**src/rtl/spi_dda_pkg.sv**
```systemverilog
// Shared definitions for the SPI register-file slave: header layout, FSM states, address map.
package spi_dda_pkg;

    localparam int unsigned HDR_WR       = 7;
    localparam int unsigned HDR_STEP     = 6;
    localparam int unsigned HDR_ADDR_MSB = 5;
    localparam int unsigned HDR_ADDR_LSB = 0;

    localparam logic [5:0] STATE_BASE_DEFAULT = 6'h20;

    typedef enum logic [1:0] {
        ST_IDLE,
        ST_HDR,
        ST_DATA
    } spi_state_e;

endpackage

```
**src/rtl/spi_dda_regfile_sync.sv**
```systemverilog
// Two-flop synchroniser for an asynchronous pin, plus an edge-detect flop giving rise/fall strobes.
module spi_sync_edge #(
    parameter logic RST_VAL = 1'b0
) (
    input  logic clk,
    input  logic rst,
    input  logic d,
    output logic level,
    output logic rise,
    output logic fall
);

    logic [2:0] sync_q, sync_d;

    always_comb sync_d = {sync_q[1:0], d};

    always_ff @(posedge clk or posedge rst) begin
        if (rst) sync_q <= {3{RST_VAL}};
        else     sync_q <= sync_d;
    end

    assign level = sync_q[1];
    assign rise  = sync_q[1] & ~sync_q[2];
    assign fall  = ~sync_q[1] & sync_q[2];

endmodule

```
**src/rtl/spi_dda_regfile.sv**
```systemverilog
// SPI mode-0 slave: 8-bit header then auto-incrementing W-bit words into parameter
// registers (write) or out of parameters / snapshotted solver state (read), with step request.
module spi_dda_regfile
    import spi_dda_pkg::*;
#(
    parameter int unsigned          W          = 16,
    parameter int unsigned          NPARAM     = 4,
    parameter int unsigned          NSTATE     = 2,
    parameter logic [NPARAM*W-1:0]  PARAM_RST  = {NPARAM{16'h3000}},
    parameter logic [5:0]           STATE_BASE = STATE_BASE_DEFAULT
) (
    input  logic                  clk,
    input  logic                  rst,
    input  logic                  sclk,
    input  logic                  cs_n,
    input  logic                  mosi,
    output logic                  miso,
    output logic                  miso_oe,
    input  logic [NSTATE*W-1:0]   state_in,
    output logic [NPARAM*W-1:0]   param_out,
    output logic                  param_wr,
    output logic [4:0]            param_addr,
    output logic                  step
);

    spi_state_e state_q, state_d;
    logic [5:0]          bit_cnt_q, bit_cnt_d;
    logic [W-2:0]        shift_q, shift_d;
    logic [W-1:0]        tx_q, tx_d;
    logic [5:0]          addr_q, addr_d;
    logic                wr_q, wr_d;
    logic                step_req_q, step_req_d;
    logic [NSTATE*W-1:0] snap_q, snap_d;
    logic [NPARAM*W-1:0] param_q, param_d;
    logic                param_wr_q, param_wr_d;
    logic [4:0]          param_addr_q, param_addr_d;
    logic                step_q, step_d;
    logic                miso_q, miso_d;
    logic                miso_oe_q, miso_oe_d;
    logic [1:0]          ready_q, ready_d;
    logic                armed_q, armed_d;

    logic sclk_rise, sclk_fall, cs_lvl, cs_rise, cs_fall, mosi_lvl;
    logic sclk_lvl_unused, mosi_rise_unused, mosi_fall_unused;
    logic [W-1:0] rx_word;
    logic [7:0]   hdr;
    logic [5:0]   rd_addr;
    logic [W-1:0] rd_word;

    spi_sync_edge #(.RST_VAL(1'b0)) u_sync_sclk (
        .clk(clk), .rst(rst), .d(sclk),
        .level(sclk_lvl_unused), .rise(sclk_rise), .fall(sclk_fall)
    );
    spi_sync_edge #(.RST_VAL(1'b1)) u_sync_cs (
        .clk(clk), .rst(rst), .d(cs_n),
        .level(cs_lvl), .rise(cs_rise), .fall(cs_fall)
    );
    spi_sync_edge #(.RST_VAL(1'b0)) u_sync_mosi (
        .clk(clk), .rst(rst), .d(mosi),
        .level(mosi_lvl), .rise(mosi_rise_unused), .fall(mosi_fall_unused)
    );

    assign rx_word = {shift_q, mosi_lvl};
    assign hdr     = rx_word[7:0];

    // Word to present next: header address when the header completes, else the following address.
    always_comb begin
        rd_addr = (state_q == ST_HDR) ? hdr[HDR_ADDR_MSB:HDR_ADDR_LSB] : addr_q + 6'd1;
        rd_word = '0;
        for (int unsigned k = 0; k < NSTATE; k++)
            if ({1'b0, rd_addr} == 7'(STATE_BASE) + 7'(k)) rd_word = snap_q[k*W +: W];
        for (int unsigned k = 0; k < NPARAM; k++)
            if (rd_addr == 6'(k)) rd_word = param_q[k*W +: W];
    end

    always_comb begin
        state_d      = state_q;
        bit_cnt_d    = bit_cnt_q;
        shift_d      = shift_q;
        tx_d         = tx_q;
        addr_d       = addr_q;
        wr_d         = wr_q;
        step_req_d   = step_req_q;
        snap_d       = snap_q;
        param_d      = param_q;
        param_wr_d   = 1'b0;
        param_addr_d = param_addr_q;
        step_d       = 1'b0;
        miso_d       = miso_q;
        miso_oe_d    = ~cs_lvl;
        // A reset can land mid-frame with cs_n still low; only accept a frame start once
        // cs_n has been seen high through a flushed synchroniser.
        ready_d      = {ready_q[0], 1'b1};
        armed_d      = armed_q | (ready_q[1] & cs_lvl);

        if (cs_rise) begin
            step_d  = (state_q == ST_DATA) && step_req_q;
            state_d = ST_IDLE;
            miso_d  = 1'b0;
        end else begin
            case (state_q)
                ST_IDLE: begin
                    miso_d = 1'b0;
                    if (cs_fall && armed_q) begin
                        state_d    = ST_HDR;
                        bit_cnt_d  = '0;
                        step_req_d = 1'b0;
                        snap_d     = state_in;
                    end
                end
                ST_HDR: begin
                    if (sclk_rise) begin
                        shift_d   = rx_word[W-2:0];
                        bit_cnt_d = bit_cnt_q + 6'd1;
                        if (bit_cnt_q == 6'd7) begin
                            state_d    = ST_DATA;
                            bit_cnt_d  = '0;
                            addr_d     = hdr[HDR_ADDR_MSB:HDR_ADDR_LSB];
                            wr_d       = hdr[HDR_WR];
                            step_req_d = hdr[HDR_STEP];
                            tx_d       = rd_word;
                        end
                    end
                end
                ST_DATA: begin
                    if (wr_q) begin
                        if (sclk_rise) begin
                            shift_d   = rx_word[W-2:0];
                            bit_cnt_d = bit_cnt_q + 6'd1;
                            if (bit_cnt_q == 6'(W-1)) begin
                                bit_cnt_d = '0;
                                addr_d    = addr_q + 6'd1;
                                for (int unsigned k = 0; k < NPARAM; k++) begin
                                    if (addr_q == 6'(k)) begin
                                        param_d[k*W +: W] = rx_word;
                                        param_wr_d        = 1'b1;
                                        param_addr_d      = 5'(k);
                                    end
                                end
                            end
                        end
                    end else if (sclk_fall) begin
                        miso_d    = tx_q[W-1];
                        tx_d      = {tx_q[W-2:0], 1'b0};
                        bit_cnt_d = bit_cnt_q + 6'd1;
                        if (bit_cnt_q == 6'(W-1)) begin
                            bit_cnt_d = '0;
                            addr_d    = addr_q + 6'd1;
                            tx_d      = rd_word;
                        end
                    end
                end
                default: state_d = ST_IDLE;
            endcase
        end
    end

    always_ff @(posedge clk or posedge rst) begin
        if (rst) begin
            state_q      <= ST_IDLE;
            bit_cnt_q    <= '0;
            shift_q      <= '0;
            tx_q         <= '0;
            addr_q       <= '0;
            wr_q         <= 1'b0;
            step_req_q   <= 1'b0;
            snap_q       <= '0;
            param_q      <= PARAM_RST;
            param_wr_q   <= 1'b0;
            param_addr_q <= '0;
            step_q       <= 1'b0;
            miso_q       <= 1'b0;
            miso_oe_q    <= 1'b0;
            ready_q      <= '0;
            armed_q      <= 1'b0;
        end else begin
            state_q      <= state_d;
            bit_cnt_q    <= bit_cnt_d;
            shift_q      <= shift_d;
            tx_q         <= tx_d;
            addr_q       <= addr_d;
            wr_q         <= wr_d;
            step_req_q   <= step_req_d;
            snap_q       <= snap_d;
            param_q      <= param_d;
            param_wr_q   <= param_wr_d;
            param_addr_q <= param_addr_d;
            step_q       <= step_d;
            miso_q       <= miso_d;
            miso_oe_q    <= miso_oe_d;
            ready_q      <= ready_d;
            armed_q      <= armed_d;
        end
    end

    assign miso       = miso_q;
    assign miso_oe    = miso_oe_q;
    assign param_out  = param_q;
    assign param_wr   = param_wr_q;
    assign param_addr = param_addr_q;
    assign step       = step_q;

endmodule

```
**config.mk**
```make
export PLATFORM = ihp-sg13g2
export DESIGN_NAME = spi_dda_regfile
export DESIGN_NICKNAME = d
export VERILOG_FILES = /design/src/rtl/spi_dda_pkg.sv /design/src/rtl/spi_dda_regfile_sync.sv /design/src/rtl/spi_dda_regfile.sv
export SDC_FILE = /design/constraint.sdc
export NUM_CORES = 1
export LEC_CHECK = 0
export ABC_AREA = 1
export BUFFER_PORTS_ARGS = -buffer_cell sg13g2_buf_2
export CORE_UTILIZATION = 40
export DETAILED_ROUTE_END_ITERATION = 10
export PLACE_DENSITY_LB_ADDON = 0.25
export SYNTH_ARGS = -nofsm -noshare
export SYNTH_HDL_FRONTEND = slang
export SYNTH_HIERARCHICAL = 1
export SYNTH_SLANG_ARGS = --single-unit
```
**constraint.sdc**
```tcl
create_clock -name clk -period 4 [get_ports clk]
set_clock_uncertainty 0.15 [all_clocks]
set_input_delay 0.6 -clock clk [delete_from_list [all_inputs] [get_ports clk]]
set_output_delay 0.6 -clock clk [all_outputs]
set_load 0.01 [all_outputs]
```
==> results.yml, run 1 <==
outcome:
  status: "complete, but fails checks"
  failed_checks: "max-fanout violations"
drt:
  routedWlPerCell_um: 29.5
  routed_wl_um: 31500
  detail_route.drc_violations: 0
  antenna_left: 0
  top_layer_used: "Metal4"
  drtIter0Drc: 308
  vias: 6397
  drtPass1Iterations: 4
  route.metal3.wl_um: 14800
  wl_metal4_um: 716
  routed_via_density: 5.98
  wl_metal2_um: 16100
sta:
  setup_viol: 0
  worst_slew_pin_slew_ns: 0.320
  hold_ws_ns: 0.0412
  max_slew_margin_pct: 87.2
  fin_setup_tns_ns: 0
  rsz0062_at_grt: "false"
  min_period_ns: 2.30
  postLayoutSetupSlackWorst_ns: 1.70
  fmax_mhz: 435
  slew_viol_final: 0
  drv_fanout: 1
  period_share_pct: 57.4
  hold_viol_final: 0
finish:
  antennaDiodeCount: 0
  drive_gt1_share_pct: 23.1
  fin_area_um2: 16900
  fin_cells: 1070
  syn_to_final_growth_pct: 15.0
  final_core_util_pct: 46.7
  final_common_cell: "nand2_1"
  final_cell_mix: "nand2_1, dfrbpq_1, buf_2"
  fin_nets: 1109
die:
  core-area_um2: 36100
  floorplan.rows: 50
  start_util_pct: 40.6
  fp.dieArea_um2: 51300
  dieHeight_um: 226
  die_w_um: 226
  tap-cell-count: 0
  io_pins: 110
clocking:
  cts.sinks: 160
  htree_num_levels: 5
  clk_latency_ns: 0.38
  cts_setup_buffers: 0
  holdBufCountCts: 0
  cts-root-buf: "buf_8"
  cts_buffer_depth: 3
  tritoncts: "built"
  clk_pin_slew_ns: 0.03
  numCtsBuffers: 49
  cts_resized: 0
global_route:
  grt_pass1_wl_um: 48300
  grt-ovfl-total: 0
  grt_start_max_net_pins: 17
  globalRouteTotalUtil_pct: 8.35
  antenna_found_initial: 0
  first_global_vias: 6777
setup_path:
  critPathRequiredTime_ns: 4.10
  path_max_fanout: 8
  slowest_delay_ns: 0.26
  slowest_stage: "buf_1"
  arrival_ns: 2.40
  worst-setup-path-type: "register to register"
  crit_buf_inv: 5
  path_delay_family: "buffers and inverters"
  crit_path_frequent_cell: "buf_1"
  path_cells: "nor2_2 -> inv_8 -> buf_1 -> nor2_1 -> a221oi_1 -> nand2_2 -> nor2_1 -> buf_1 -> buf_1 -> buf_1 -> mux2_1"
  critPathLaunchType: "register"
  end_kind: "register"
logic_synthesis:
  synth.avg_cell_area_um2: 16.7
  syn-instance-count: 880
  ys_warn_count: 6
  netlist_area_um2: 14700
pwr:
  ir_worst_vdd_uv: 8100
  power.density_nw_per_um2: 341
  p_leak_nw: 1310
  power_mw: 5.75
run:
  cap_viol_max_count: 0
worst_hold_path:
  worst_hold_path_type: "register to register"
place:
  port_buffers: 106
  preCtsSetupSlack_ns: 1.68
  hpwl_um: 25100
  gp_congestion: 0.467
  placed_cells: 1021
  dpl-instance-area_um2: 15400
[registers in the layout, indices dropped and copies added, names as in the netlist, 2 cells and up]
signal / flops
param_out: 64
snap_q: 32
tx_q: 16
shift_q: 15
addr_q: 6
bit_cnt_q: 6
u_sync_cs/sync_q: 3
u_sync_sclk/sync_q: 3
param_addr: 2
ready_q: 2
state_q: 2
u_sync_mosi/sync_q: 2
[report_power, final]
part	switching [mW]	internal [mW]
logic	0.833	0.464
clock network	0.529	1.19
registers	0.137	2.60
[worst paths after layout]
kind                                startpoint  slack (ns)  cells after the start               endpoint
setup reg to reg                    state_q[1]        1.70                     11             snap_q[13]
hold reg to reg            u_sync_cs/sync_q[0]        0.04                      0    u_sync_cs/sync_q[1]
hold / removal             u_sync_cs/sync_q[0]        0.04                      0    u_sync_cs/sync_q[1]
max in group asynchronous                  rst        2.28                      6             snap_q[29]
min in group asynchronous                  rst        0.33                      2  u_sync_mosi/sync_q[0]
setup / recovery                    state_q[1]        1.70                     11             snap_q[13]
[layer usage]
metal / global-route usage, % / up-vias
Metal5: 0 / -
Metal4: 0.128 / 0
Metal1: - / 3362
Metal2: 19.7 / 2934
Metal3: 14.1 / 101
[area by class of cell]
class / instances / area, um2
multi-input cells: 587 / 5440
tie cells: 4 / 29.0
repair buffers: 193 / 1590
clock buffers: 49 / 1500
inverters: 77 / 459
flip-flops and latches: 160 / 7840
fillers: 2131 / 19200
Power figures use the tool's default switching activity.
==> run 2, diff against run 1 <==
- ABC_AREA: 1 -> 0
- clock period: 4 -> 2.1 ns (I/O delays scaled with it)
==> run 2 against run 1 <==
  * The run still ends with max-fanout violations unresolved
  * Sequential share of layout area decreased by 0.77 points
  * Routed wire length decreased by 0.93%
  * Largest power group unchanged
  * Clock power increased by 91%
  * Setup slack got worse by 1.6 ns
  * Largest cell class unchanged
  * Die area decreased by 4.7%
  * Critical endpoint is now tx_q[13]
  * Synthesized cell count decreased by 24%
==> results.yml, run 2 <==
setup_path:
  crit_cells: 7
  critPathRequiredTime_ns: 2.18
  end_kind: "register"
  worst-setup-path-type: "register to register"
  slowest_stage: "and4_1"
  crit_buf_inv: 1
  path_cells: "and4_1 -> mux2_1 -> a21oi_2 -> a21oi_1 -> buf_1 -> a221oi_1 -> a22oi_1"
  rr_worst_depth: 7
  path_delay_family: "compound AO/OA/AOI/OAI gates"
  critPathLaunchType: "register"
  path_max_fanout: 8
  reg2reg_from: "addr_q[1]"
  arrival_ns: 2.04
  slowest_delay_ns: 0.29
  startpoint: "addr_q[1]"
sta:
  fin_setup_tns_ns: 0
  hold_viol_final: 0
  postLayoutSetupSlackWorst_ns: 0.143
  fmax_mhz: 511
  slew_viol_final: 0
  worst_slew_pin_slew_ns: 0.513
  drv_fanout: 1
  period_share_pct: 93.2
  max_slew_margin_pct: 79.6
  rsz0062_at_grt: "false"
  min_period_ns: 1.96
  setup_viol: 0
clocking:
  cts_buffer_depth: 3
  clk_pin_slew_ns: 0.03
  htree_num_levels: 5
  clk_latency_ns: 0.37
  numCtsBuffers: 49
  cts-root-buf: "buf_8"
  tritoncts: "built"
  cts.sinks: 160
finish:
  antennaDiodeCount: 0
  final_cell_mix: "dfrbpq_1, mux2_1, buf_2"
  drive_gt1_share_pct: 19.7
  syn_to_final_growth_pct: 23.8
  largest_register_ffs: 64
  fillCellCount: 1836
  final_common_cell: "dfrbpq_1"
  fin_nets: 941
die:
  tap-cell-count: 0
  io_pins: 110
  dieHeight_um: 221
  die_w_um: 221
  core-area_um2: 33700
  fp.dieArea_um2: 48900
  start_util_pct: 41.1
  floorplan.rows: 48
place:
  preCtsSetupSlack_ns: 0.127
  hpwl_um: 23900
  gp_congestion: 0.526
  port_buffers: 106
logic_synthesis:
  netlist_area_um2: 13900
  syn-instance-count: 668
  synth.avg_cell_area_um2: 20.7
  ys_warn_count: 6
drt:
  detail_route.drc_violations: 0
  wl_metal2_um: 15400
  routed_via_density: 6.57
  top_layer_used: "Metal5"
  drtIter0Drc: 399
  routed_wl_um: 31200
  vias: 5922
  drtPass1Iterations: 4
  antenna_left: 0
  routedWlPerCell_um: 34.6
  wl_metal4_um: 871
  route.metal3.wl_um: 14900
worst_hold_path:
  min_path_cells: 0
  worst_hold_path_type: "register to register"
  hp-start: "u_sync_sclk/sync_q[0]"
global_route:
  first_global_vias: 6431
  antenna_found_initial: 0
  globalRouteTotalUtil_pct: 8.49
  grt_pass1_wl_um: 46900
  grt-ovfl-total: 0
  grt_start_max_net_pins: 17
pwr:
  p_leak_nw: 1160
  power.density_nw_per_um2: 533
  ir_worst_vdd_uv: 18400
run:
  cap_viol_max_count: 0
outcome:
  status: "complete, but fails checks"
  failed_checks: "max-fanout violations"
run 2: cell type report:
cell class	count	area [um2]	share of cell area [%]
Clock buffer	49	1500	8.77
Multi-Input combinational cell	419	5280	30.8
Tie cell	4	29.0	0.169
Sequential cell	160	7840	45.7
Timing Repair Buffer	243	2350	13.7
Inverter	27	149	0.868
run 2: timing repair:
item	4_1_cts	5_1_grt
setup buffers	0	5
resized for setup	0	2
hold endpoints to repair	35	0
endpoints found under the setup margin	0	8
hold buffers	35	0
run 2: final timing paths:
path	end	slack, ns
hold / removal	u_sync_sclk/sync_q[1]	0.04
max in group asynchronous	param_out[35]	1.03
setup reg to reg	tx_q[13]	0.14
hold reg to reg	u_sync_sclk/sync_q[1]	0.04
setup / recovery	tx_q[13]	0.14
min in group asynchronous	u_sync_mosi/sync_q[1]	0.05
run 2: where the power goes:
part	switching [mW]	internal (mW)
Clock	1.02	2.26
Sequential	0.230	4.60
Combinational	0.571	0.459
Total	1.82	7.32
run 2: through the flow:
step           instances  utilization (%)  total power [mW]  hold slack, ns  instance area [um2]
2_1_floorplan        670                -              5.52          0.0336                13900
3_3_place_gp         813             44.6              5.81          0.0347                15000
3_5_place_dp         813             44.6              5.83          0.0342                15000
4_1_cts              897             50.7              9.15          0.0317                17100
5_1_grt              902             50.9              9.44          0.0364                17100
6_report             902             50.9              9.14          0.0396                17100
run 2: per-layer routing:
layer / GRT usage [%] / up-vias
Metal4: 0 / 2
Metal3: 14.4 / 136
Metal1: - / 3003
Metal2: 20.0 / 2781
Metal5: 0 / -
run 2: worst reg2reg max path, stage by stage (launching register included):
cell	delay, ns
dfrbpq_1	0.25
and4_1	0.29
mux2_1	0.25
a21oi_2	0.19
a21oi_1	0.13
buf_1	0.18
a221oi_1	0.27
a22oi_1	0.13
